[config.mk]
export PLATFORM = asap7
export DESIGN_NAME = keypad_encoder_flat
export DESIGN_NICKNAME = d
export VERILOG_FILES = /design/src/rtl/keypad_encoder_if.sv /design/src/rtl/keypad_encoder.sv /design/src/flat_wrapper.sv
export SDC_FILE = /design/constraint.sdc
export NUM_CORES = 1
export LEC_CHECK = 0
export BUFFER_PORTS_ARGS = -buffer_cell BUFx2_ASAP7_75t_R
export CAP_MARGIN = 0
export CORE_MARGIN = 1
export CORE_UTILIZATION = 50
export CORNER = TC
export CTS_BUF_LIST = BUFx16f_ASAP7_75t_R
export DETAILED_ROUTE_END_ITERATION = 10
export PLACE_DENSITY = 0.66
export SYNTH_ARGS = -nofsm -noshare
export SYNTH_HDL_FRONTEND = slang
export SYNTH_SLANG_ARGS = --single-unit
[constraint.sdc]
# times in ps, capacitances in fF
create_clock -name clock -period 325 [get_ports clock]
set_input_delay 16.25 -clock clock [delete_from_list [all_inputs] [get_ports clock]]
set_output_delay 16.25 -clock clock [all_outputs]
set_load 2 [all_outputs]
[src/rtl/keypad_encoder_if.sv]
// Keypad-side bundle of the keypad encoder.
// Latency: none; this is wiring only.
// Backpressure: none; loadn is a one-shot strobe that the timer must take.
// Ports:
//   keypad[9:0] raw key lines, inhibit (timer counting),
//   data[3:0] BCD digit, loadn active-low strobe, busy entry in progress.
// The master side drives the keys and the inhibit. The slave side is the encoder.
`timescale 1ns/1ps
interface keypad_encoder_if;
  logic [9:0] keypad;
  logic       inhibit;
  logic [3:0] data;
  logic       loadn;
  logic       busy;

  modport master (
    output keypad,
    output inhibit,
    input  data,
    input  loadn,
    input  busy
  );

  modport slave (
    input  keypad,
    input  inhibit,
    output data,
    output loadn,
    output busy
  );
endinterface

[src/rtl/keypad_encoder.sv]
// Ten-key pad to BCD loader: sync, debounce, chord reject, one loadn strobe per press.
// Latency: a key stable before edge k gives loadn low after edge k+1+DEBOUNCE_CYCLES, for one clock.
// Backpressure: inhibit blocks new entries and aborts a debounce. A held key never re-strobes.
// Ports:
//   clock, clearn   rising-edge clock and async active-low reset
//   kp (slave)      keypad/inhibit in; data/loadn/busy out
`timescale 1ns/1ps
module keypad_encoder #(
  parameter int unsigned DEBOUNCE_CYCLES = 4   // 1..255
) (
  input  logic            clock,
  input  logic            clearn,
  keypad_encoder_if.slave kp
);

  typedef enum logic [1:0] {
    IDLE     = 2'd0,
    DEBOUNCE = 2'd1,
    LOAD     = 2'd2,
    RELEASE  = 2'd3
  } state_t;

  localparam logic [7:0] CNT_LAST   = 8'(DEBOUNCE_CYCLES - 1);
  localparam bit         SINGLE_CYC = (DEBOUNCE_CYCLES == 1);

  state_t     state;
  logic [9:0] sync_q;
  logic [9:0] keys_s;
  logic [9:0] cand;
  logic [7:0] cnt;
  logic       onehot;

  // Exactly one key down. The all-zero pattern and chords are both rejected.
  assign onehot = (keys_s != 10'd0) && ((keys_s & (keys_s - 10'd1)) == 10'd0);

  assign kp.busy = (state != IDLE);

  // Index of the set bit. The caller guarantees the argument is one-hot.
  function automatic logic [3:0] key_index(input logic [9:0] v);
    logic [3:0] idx;
    idx = 4'd0;
    for (int i = 0; i < 10; i++) begin
      if (v[i]) idx = 4'(i);
    end
    return idx;
  endfunction

  always_ff @(posedge clock or negedge clearn) begin
    if (!clearn) begin
      sync_q   <= '0;
      keys_s   <= '0;
      cand     <= '0;
      cnt      <= '0;
      state    <= IDLE;
      kp.data  <= 4'd0;
      kp.loadn <= 1'b1;
    end else begin
      sync_q <= kp.keypad;
      keys_s <= sync_q;

      case (state)
        IDLE: begin
          if (onehot && !kp.inhibit) begin
            cand <= keys_s;
            cnt  <= 8'd1;
            if (SINGLE_CYC) begin
              // A single matching sample already satisfies the debounce.
              state    <= LOAD;
              kp.loadn <= 1'b0;
              kp.data  <= key_index(keys_s);
            end else begin
              state <= DEBOUNCE;
            end
          end
        end

        DEBOUNCE: begin
          // The inhibit check comes first, so it wins on the edge that would otherwise load.
          if (kp.inhibit || (keys_s != cand)) begin
            state <= IDLE;
            cnt   <= 8'd0;
          end else if (cnt == CNT_LAST) begin
            state    <= LOAD;
            kp.loadn <= 1'b0;
            kp.data  <= key_index(cand);
          end else begin
            cnt <= cnt + 8'd1;
          end
        end

        LOAD: begin
          kp.loadn <= 1'b1;
          cnt      <= 8'd0;
          state    <= RELEASE;
        end

        RELEASE: begin
          // Re-arm only after a full run of all-keys-up samples. Any key activity,
          // including a chord or a bounce, restarts the run.
          if (keys_s != 10'd0) begin
            cnt <= 8'd0;
          end else if (cnt == CNT_LAST) begin
            cnt   <= 8'd0;
            state <= IDLE;
          end else begin
            cnt <= cnt + 8'd1;
          end
        end

        default: state <= IDLE;
      endcase
    end
  end

endmodule

[src/flat_wrapper.sv]
// flat-port wrapper written by rule: the top's interface ports become plain ports
module keypad_encoder_flat 
#(
  parameter int unsigned DEBOUNCE_CYCLES = 4            
)
  (clock, clearn, kp_keypad, kp_inhibit, kp_data, kp_loadn, kp_busy);
  keypad_encoder_if kp_i ();
  input  logic clock;
  input  logic clearn;
  input wire logic [$bits(kp_i.keypad)-1:0] kp_keypad;
  input wire logic [$bits(kp_i.inhibit)-1:0] kp_inhibit;
  output wire logic [$bits(kp_i.data)-1:0] kp_data;
  output wire logic [$bits(kp_i.loadn)-1:0] kp_loadn;
  output wire logic [$bits(kp_i.busy)-1:0] kp_busy;
  assign kp_i.keypad = kp_keypad;
  assign kp_i.inhibit = kp_inhibit;
  assign kp_data = kp_i.data;
  assign kp_loadn = kp_i.loadn;
  assign kp_busy = kp_i.busy;
  keypad_encoder #(.DEBOUNCE_CYCLES(DEBOUNCE_CYCLES)) u_core (.clock(clock), .clearn(clearn), .kp(kp_i));
endmodule
==> impl_metrics.csv, run 1 <==
group,metric,value,unit
critical_path,rrSetupSlack,14,ps
global_routing,overflow,0,
critical_path,startpoint_type,"flop",
timing,worst_pin_slew,203,ps
drt,route.detailed.drc,0,
timing,period_share,0.958,
timing,relSlewSlack,0.364,
timing,hold_viol_final,0,
cells_and_area,layout-drive-gt1-share,0.323,
drt,ant_nets,0,
floorplanning,die-height,9.98,um
critical_path,max_stage_delay,74,ps
synth,syn_avg_cell_area,0.158,sq um
global_routing,grt_max_degree,46,
critical_path,crit_path_max_fanout,7,
synth,syn_inst,202,
run_status,outcome,"finished, final reports clean",
synth,synth_comb_area_leader,"simple AND/OR/NAND/NOR gates",
clock_tree,cts.reportedPaths.clkPinSlew,11,ps
drt,drt_pass1_iterations,3,
global_routing,grt_pass1_wl,841,um
synth,synth-simple-area-share,0.194,
power,power.leakage,0.0323,uW
cells_and_area,num_antenna_cells,0,
floorplanning,row_count,29,
drt,vias_per_cell,5.72,
cells_and_area,fin_cells,361,
synth,ys_seq_elements,45,
timing,fmax,3210,MHz
timing,setup_viol,0,
global_routing,grt_pass1_vias,1934,
critical_path,worst_path_max_delay_cell,"DFFASRHQNx1",
clock_tree,cts_buffers,5,
power,switching_power,77.9,uW
power,power.share.switching,0.243,
synth,synth_compound_area_frac,0.151,
critical_path,critPathKind,"flop to flop",
clock_tree,cts_buffer_depth,2,
clock_tree,clock_sinks,45,
clock_tree,cts_tree,"done",
power,combPwrFrac,0.068,
clock_tree,post_cts_resized,0,
critical_path,arrival,332,ps
worst_hold_path,holdCritPathClass,"primary input to asynchronous set/reset pin",
synth,synth-xor-area-share,0.0503,
drt,wirelength,511,um
synth,ys_seq_area_frac,0.535,
timing,fin_crit,311,ps
synth,yosys.area_share.adder,0,
power,power_frac_seq,0.395,
critical_path,cp_common_cell,"AO21x1",
clock_tree,cts_max_level,2,
place,place_hpwl,373,um
timing,rsz0062_at_grt,"false",
critical_path,worstSetupEndpointType,"flop",
critical_path,crit_path_cell_trace,"AND5x2, AOI211x1, OR3x1, AO21x1, BUFx3, AO21x1, NAND2x1",
power,internal-power,242,uW
critical_path,critPathRequiredTime,346,ps
floorplanning,io_pins,19,
floorplanning,dieWidth,9.98,um
place,port_buffers,18,
cells_and_area,finalNetCount,315,
synth,yosys_warnings,1,
power,power_density,7820,nW/um^2
place,globalplace.congestion,0.544,
cells_and_area,area_delta_synth_final,28.4,%
run,cap_violations,0,
timing,clock_skew,2.89,ps
floorplanning,die_area,99.7,sq um
drt,drt_iter0_drc,35,
timing,slew_violations,0,
drt,via_count,2065,
synth,ys_types,35,
floorplanning,core_region_area,62.2,sq um
power,ir_drop,3.88,mV
floorplanning,start_util,0.513,
synth,syn_area,31.9,sq um
clock_tree,clk_root_buffer_cell,"BUFx16f",
place,dp_cells,332,
timing,fin_setup_tns,0,ps
power,clkPwrFrac,0.537,
cells_and_area,final_cell_mix,"45 x DFFASRHQNx1, 45 x TIEHIx1, 38 x BUFx2",
drt,post_drt_wl_per_cell,1.42,um
global_routing,grt_use_total,0.0666,
clock_tree,clock_latency,41,ps
[final timing paths]
kind | cells past startpoint | to | start
max in group asynchronous | 1 | u_core.kp.loadn | clearn
max reg2reg | 7 | u_core.cnt[3] | u_core.keys_s[3]
min | 1 | u_core.kp.data[2] | clearn
max | 7 | u_core.cnt[3] | u_core.keys_s[3]
min reg2reg | 1 | u_core.keys_s[4] | u_core.sync_q[4]
min in group clock | 3 | u_core.sync_q[5] | kp_keypad[5]
[synthesized netlist by cell type]
| library cell | number | area [sq um] |
|---|---|---|
| NAND3x1 | 1 | 0.160 |
| OA211x2 | 1 | 0.117 |
| BUFx2 | 2 | 0.146 |
| AND3x1 | 7 | 0.612 |
| TIEHIx1 | 1 | 0.0437 |
| XNOR2x2 | 10 | 1.60 |
| OR3x1 | 7 | 0.612 |
| AO21x2 | 2 | 0.204 |
| AND3x2 | 1 | 0.102 |
| AOI22x1 | 2 | 0.292 |
| OAI21x1 | 7 | 0.816 |
| INVx1 | 32 | 1.40 |
| OA21x2 | 7 | 0.714 |
| OR2x2 | 5 | 0.437 |
| AND4x1 | 6 | 0.612 |
| OR3x2 | 1 | 0.102 |
| AND5x1 | 4 | 0.467 |
| NOR2x1 | 3 | 0.262 |
| AO22x1 | 1 | 0.131 |
| BUFx12f | 1 | 0.262 |
| AND2x2 | 6 | 0.525 |
| AND4x2 | 1 | 0.117 |
| BUFx6f | 1 | 0.146 |
| OR4x1 | 2 | 0.204 |
| BUFx3 | 1 | 0.0875 |
| AO33x2 | 1 | 0.146 |
| AOI21x1 | 6 | 0.700 |
| NAND2x1 | 19 | 1.66 |
| AOI211x1 | 1 | 0.175 |
| OAI22x1 | 1 | 0.146 |
| AO21x1 | 14 | 1.22 |
| DFFASRHQNx1 | 45 | 17.1 |
| AND5x2 | 1 | 0.292 |
| OA22x2 | 1 | 0.146 |
| INVx8 | 1 | 0.146 |
[critical path, delay by kind of cell (launching register included)]
| family | cells | cell delay, ps |
|---|---|---|
| buffers and inverters | 1 | 30 |
| DFF | 1 | 74 |
| and+or+nand+nor | 3 | 102 |
| AOI/OAI and AO/OA | 3 | 84 |
[per-stage QoR]
step	power, uW	worst slack (ps)	utilization	area, sq um	hold WS (ps)
2_1_floorplan	138	25.7	-	33.8	-10.4
3_3_place_gp	146	11.9	0.604	37.5	21.6
3_5_place_dp	146	8.16	0.604	37.5	21.7
4_1_cts	322	7.00	0.656	40.8	10.8
5_1_grt	328	4.67	0.658	40.9	10.6
6_report	320	13.8	0.658	40.9	7.32
[final cells by class]
class | instances | area (sq um)
Fill cell | 348 | 21.2
Sequential cell | 45 | 17.1
Multi-Input combinational cell | 118 | 12.6
Timing Repair Buffer | 54 | 4.29
Tie cell | 45 | 1.97
Tap cell | 58 | 1.69
Clock buffer | 5 | 1.60
Inverter | 33 | 1.55
Clock inverter | 3 | 0.175
[timing repair]
item,4_1_cts,5_1_grt
endpoints found under the setup margin,0,2
setup buffers,0,1
hold buffers,20,0
hold endpoints to repair,10,0
[layer usage]
layer  share of wire  GRT usage  wire, um  vias to the layer above
M7                 0          0         0                        -
M6                 0          0         0                        0
M5             0.025     0.0257        13                        0
M4             0.055     0.0185        28                       13
M3              0.54      0.142       275                       70
M2              0.38      0.137       194                     1157
M1                 -          -         -                      825
[registers in the layout, summed over array words and instances, names as in the netlist]
name	flops
u_core.state	2
u_core.sync_q	10
u_core.kp.loadn	1
u_core.cand	10
u_core.keys_s	10
u_core.cnt	8
u_core.kp.data	4
[power by group through the flow]
stage | registers, uW | clock network, uW | logic, uW
2_1_floorplan | 129 | 0 | 9.89
3_3_place_gp | 129 | 0 | 17.4
3_5_place_dp | 129 | 0 | 17.5
4_1_cts | 127 | 173 | 21.5
5_1_grt | 127 | 178 | 23.0
6_report | 127 | 172 | 21.7
[logic make-up (layout without fill, tap and decap cells)]
logic type	Yosys count	after routing
flops	45	45
simple gates	64	64
compound gates	44	44
buf+inv	38	95
other cells	1	45
xor+xnor	10	10
Note: power is estimated with default switching activity, not from simulation.
==> run 2: changes to the inputs <==
PLACE_DENSITY = 0.69   (was 0.66)
clock period = 278 ps   (was 325 ps; I/O delays follow)
==> impl_metrics.csv, run 2 (synthesized netlist as in run 1, its figures left out) <==
group,metric,value,unit
place,place_hpwl,403,um
drt,drt_iter0_drc,51,
floorplanning,start_util,0.513,
critical_path,critPathKind,"flop to flop",
cells_and_area,finalNetCount,351,
power,internal-power,287,uW
power,power_frac_seq,0.387,
critical_path,startpoint_type,"flop",
power,combPwrFrac,0.079,
timing,rsz0062_at_grt,"true",
cells_and_area,fin_cells,397,
global_routing,overflow,0,
floorplanning,row_count,29,
worst_hold_path,hp-start,"kp_keypad[3]",
drt,ant_nets,0,
cells_and_area,fillCellCount,320,
clock_tree,clk_root_buffer_cell,"BUFx16f",
clock_tree,cts.reportedPaths.clkPinSlew,12,ps
clock_tree,cts_tree,"done",
cells_and_area,num_antenna_cells,0,
power,clkPwrFrac,0.533,
run_status,outcome,"finished, violations left",
global_routing,grt_use_total,0.0737,
floorplanning,die_area,99.7,sq um
timing,period_share,1.08,
clock_tree,cts_max_level,2,
cells_and_area,final_area,45.2,sq um
clock_tree,cts_buffers,5,
place,post_dp_cell_area,39.9,sq um
timing,fmax,3320,MHz
drt,post_drt_wl_per_cell,1.43,um
critical_path,critPathRequiredTime,299,ps
critical_path,crit_start,"u_core.keys_s[3]",
drt,via_count,2222,
critical_path,arrival,323,ps
clock_tree,clock_sinks,45,
global_routing,grt_pass1_wl,934,um
drt,m3_length,297,um
clock_tree,cts_buffer_depth,2,
clock_tree,clock_latency,41,ps
place,dp_cells,358,
power,power_density,8440,nW/um^2
timing,clock_skew,2.92,ps
place,globalplace.congestion,0.556,
critical_path,worstSetupEndpointType,"flop",
drt,top_layer,"M5",
worst_hold_path,holdCritPathClass,"primary input to flop",
power,power.share.switching,0.248,
timing,relSlewSlack,0.606,
drt,vias_per_cell,5.60,
global_routing,grt_max_degree,30,
timing,whs,8.28,ps
timing,hold_viol_final,0,
floorplanning,core_region_area,62.2,sq um
run_status,violations,"negative setup slack",
cells_and_area,layout-drive-gt1-share,0.416,
cells_and_area,area_delta_synth_final,41.8,%
floorplanning,dieWidth,9.98,um
floorplanning,io_pins,19,
critical_path,r2r_start,"u_core.keys_s[3]",
power,switching_power,94.4,uW
timing,setup_viol,24,
floorplanning,die-height,9.98,um
global_routing,grt_pass1_vias,2152,
drt,drt_pass1_iterations,2,
timing,fin_crit,301,ps
drt,route.m4.wl,44,um
timing,worst_pin_slew,126,ps
place,port_buffers,18,
drt,wirelength,566,um
critical_path,crit_path_max_fanout,7,
timing,fin_setup_tns,-294,ps
cells_and_area,top_regs,"u_core.cand: 10 flops, u_core.keys_s: 10 flops, u_core.sync_q: 10 flops",
timing,slew_violations,0,
power,ir_drop,3.32,mV
cells_and_area,final_cell_mix,"45 x DFFASRHQNx1, 45 x TIEHIx1, 43 x BUFx3",
timing,layout_setup_ws,-23.4,ps
drt,route.detailed.drc,0,
drt,wl_m2,214,um
power,power.leakage,0.0410,uW
run,cap_violations,0,
==> run 2: cell type report <==
class / instances / area, sq um / share of cell area
Clock buffer: 5 / 1.60 / 0.0355
Inverter: 33 / 1.59 / 0.0352
Sequential cell: 45 / 17.1 / 0.377
Tap cell: 58 / 1.69 / 0.0374
Multi-Input combinational cell: 118 / 13.4 / 0.296
Timing Repair Buffer: 90 / 7.70 / 0.170
Tie cell: 45 / 1.97 / 0.0435
Clock inverter: 3 / 0.204 / 0.00452
==> run 2: metal layers <==
metal  up-vias  track usage
M5           0       0.0197
M6           0            0
M4          12       0.0255
M3          91        0.158
M7           -            0
M1         897            -
M2        1222        0.156
==> run 2: stage by stage <==
step | utilization | total power, uW | setup WS, ps
3_5_place_dp | 0.643 | 173 | -23.6
5_1_grt | 0.727 | 391 | -29.7
3_3_place_gp | 0.643 | 173 | -21.6
4_1_cts | 0.713 | 381 | -21.2
6_report | 0.727 | 381 | -23.4
2_1_floorplan | - | 162 | -21.2
==> run 2: timing repair <==
action | in CTS | in global routing
pin swaps | 14 | 23
gates cloned | 2 | 0
resized for setup | 9 | 10
hold endpoints to repair | 37 | 0
setup buffers | 4 | 4
hold buffers | 21 | 0
setup endpoints to repair | 19 | 24
==> run 2: path summary, 6_finish.rpt <==
kind / endpoint / slack (ps) / cells after the start
worst max-delay path: u_core.cnt[4] / -23 / 8
worst max register to register: u_core.cnt[4] / -23 / 8
worst min-delay path: u_core.sync_q[3] / 8 / 3
worst min register to register: u_core.keys_s[8] / 46 / 1
max in group asynchronous: u_core.sync_q[5] / 185 / 3
min in group asynchronous: u_core.cnt[5] / 9 / 2
==> run 2: power by group through the flow <==
| stage | logic [uW] | registers, uW | clock network, uW |
|---|---|---|---|
| after CTS | 28.5 | 148 | 205 |
| after global routing | 32.1 | 148 | 211 |
| final | 30.3 | 148 | 203 |
| after floorplan | 11.6 | 150 | 0 |
| after global placement | 22.6 | 150 | 0 |
| after detailed placement | 22.8 | 150 | 0 |
==> run 2: critical path: stages (launching register included) <==
cell and delay, ps:
DFFASRHQNx1 70, BUFx3 30, XNOR2x2 29, AND3x1 30, AO33x2 37, BUFx6f 23, INVx8 9, OR4x1 37
NAND2x1 14
==> run 3: changes to the inputs <==
--- a/config.mk
+++ b/config.mk
@@ -15,2 +15,3 @@
 export PLACE_DENSITY = 0.69
+export SLEW_MARGIN = 20
 export SYNTH_ARGS = -nofsm -noshare
==> constraint.sdc (replaced) <==
# times in ps, capacitances in fF
create_clock -name clock -period 278 [get_ports clock]
set_input_delay 27.8 -clock clock [delete_from_list [all_inputs] [get_ports clock]]
set_output_delay 27.8 -clock clock [all_outputs]
set_load 2 [all_outputs]
==> impl_metrics.csv, run 3 (synthesized netlist as in run 1, its figures left out) <==
group,metric,value,unit
run_status,outcome,"finished, violations left",
run_status,violations,"negative hold slack, negative setup slack",
critical_path,crit_path_cell_trace,"BUFx3, XNOR2x2, AND4x1, AO33x2, BUFx6f, AND5x1, AO21x2",
cells_and_area,top_regs,"u_core.cand: 10 flops, u_core.keys_s: 10 flops, u_core.sync_q: 10 flops",
critical_path,max_stage_delay,67,ps
critical_path,startpoint_type,"flop",
drt,wirelength,572,um
timing,period_share,1.08,
timing,whs,-0.740,ps
floorplanning,dieWidth,9.98,um
drt,wl_m2,203,um
critical_path,crit_path_max_fanout,5,
critical_path,critPathBufInv,2,
place,place_ws,-23.8,ps
timing,layout_setup_ws,-20.9,ps
cells_and_area,finalNetCount,336,
drt,via_count,2240,
global_routing,overflow,0,
drt,vias_per_cell,5.86,
critical_path,critPathRequiredTime,301,ps
worst_hold_path,holdCritPathClass,"primary input to asynchronous set/reset pin",
cells_and_area,area_delta_synth_final,37.2,%
global_routing,grt_max_degree,26,
floorplanning,io_pins,19,
timing,rsz0062_at_grt,"true",
clock_tree,cts_buffers,5,
global_routing,grt_use_total,0.0749,
drt,post_drt_wl_per_cell,1.50,um
power,power.leakage,0.0390,uW
drt,route.m4.wl,51,um
clock_tree,cts_buffer_depth,2,
cells_and_area,fin_util,0.704,
clock_tree,clock_sinks,45,
clock_tree,cts_max_level,2,
run,cap_violations,0,
clock_tree,cts_tree,"done",
floorplanning,die-height,9.98,um
timing,clock_skew,3.37,ps
floorplanning,start_util,0.513,
timing,fin_crit,299,ps
power,power_density,8630,nW/um^2
floorplanning,die_area,99.7,sq um
place,globalplace.congestion,0.563,
global_routing,grt_pass1_vias,2134,
timing,relSlewSlack,0.694,
timing,hold_viol_final,2,
drt,drt_iter0_drc,39,
critical_path,worstSetupEndpointType,"flop",
clock_tree,cts.reportedPaths.clkPinSlew,11,ps
timing,fmax,3350,MHz
critical_path,crit_family,"simple AND/OR/NAND/NOR gates",
cells_and_area,num_antenna_cells,0,
floorplanning,row_count,29,
drt,drt_pass1_iterations,3,
floorplanning,core_region_area,62.2,sq um
drt,ant_nets,0,
clock_tree,clk_root_buffer_cell,"BUFx16f",
place,port_buffers,18,
place,place_hpwl,411,um
critical_path,arrival,321,ps
cells_and_area,fillCellCount,331,
global_routing,grt_pass1_wl,945,um
timing,setup_viol,19,
cells_and_area,layout-drive-gt1-share,0.389,
power,ir_drop,3.24,mV
critical_path,critPathKind,"flop to flop",
drt,route.detailed.drc,0,
timing,worst_pin_slew,97.9,ps
critical_path,worst_path_max_delay_cell,"DFFASRHQNx1",
drt,m3_length,307,um
timing,slew_violations,0,
cells_and_area,final_cell_mix,"45 x DFFASRHQNx1, 45 x TIEHIx1, 41 x BUFx3",
clock_tree,clock_latency,42,ps
[run 3: metrics by stage]
stage / TNS [ps] / total power (uW) / instance area, sq um / cells
3_5_place_dp: -357 / 173 / 39.9 / 358
5_1_grt: -416 / 388 / 43.7 / 382
2_1_floorplan: -164 / 162 / 33.9 / 246
4_1_cts: -175 / 378 / 43.2 / 381
6_report: -242 / 377 / 43.7 / 382
3_3_place_gp: -319 / 173 / 39.9 / 358
[run 3: power by group]
part | internal, uW | total, uW | switching (uW)
clock | 128 | 203 | 75.3
sequential | 144 | 148 | 3.68
combinational | 12.1 | 26.5 | 14.3
total | 284 | 377 | 93.4
[run 3: path summary, 6_finish.rpt]
check,start,end,depth (start not counted),slack (ps)
max,u_core.keys_s[1],u_core.cnt[2],7,-21
min in group clock,kp_keypad[4],u_core.sync_q[4],2,6
min,clearn,u_core.cnt[1],1,-0.7
min reg2reg,u_core.sync_q[7],u_core.keys_s[7],1,46
max reg2reg,u_core.keys_s[1],u_core.cnt[2],7,-21
max in group asynchronous,clearn,u_core.sync_q[6],2,191
[run 3: layer usage]
metal / vias to the layer above / GRT usage / share of wire
M7: - / 0 / 0
M6: 0 / 0 / 0
M5: 0 / 0.0193 / 0.017
M4: 12 / 0.0263 / 0.089
M3: 103 / 0.161 / 0.54
M2: 1258 / 0.157 / 0.35
M1: 867 / - / -
[run 3: cell type report]
| type | count | area [sq um] | share of cell area |
|---|---|---|---|
| clock buffers | 5 | 1.60 | 0.0367 |
| clock inverters | 3 | 0.204 | 0.00467 |
| inverters | 33 | 1.56 | 0.0357 |
| multi-input cells | 118 | 13.2 | 0.302 |
| flip-flops and latches | 45 | 17.1 | 0.390 |
| well taps | 58 | 1.69 | 0.0387 |
| tie cells | 45 | 1.97 | 0.0450 |
| repair buffers | 75 | 6.43 | 0.147 |
[run 3: repair_timing]
| action | CTS | global route |
|---|---|---|
| endpoints found under the setup margin | 19 | 24 |
| pin swaps | 20 | 11 |
| setup buffers | 4 | 0 |
| gates resized for setup | 4 | 8 |
| endpoints found under the hold margin | 10 | 0 |
| cloned | 1 | 1 |
| hold buffers | 10 | 0 |
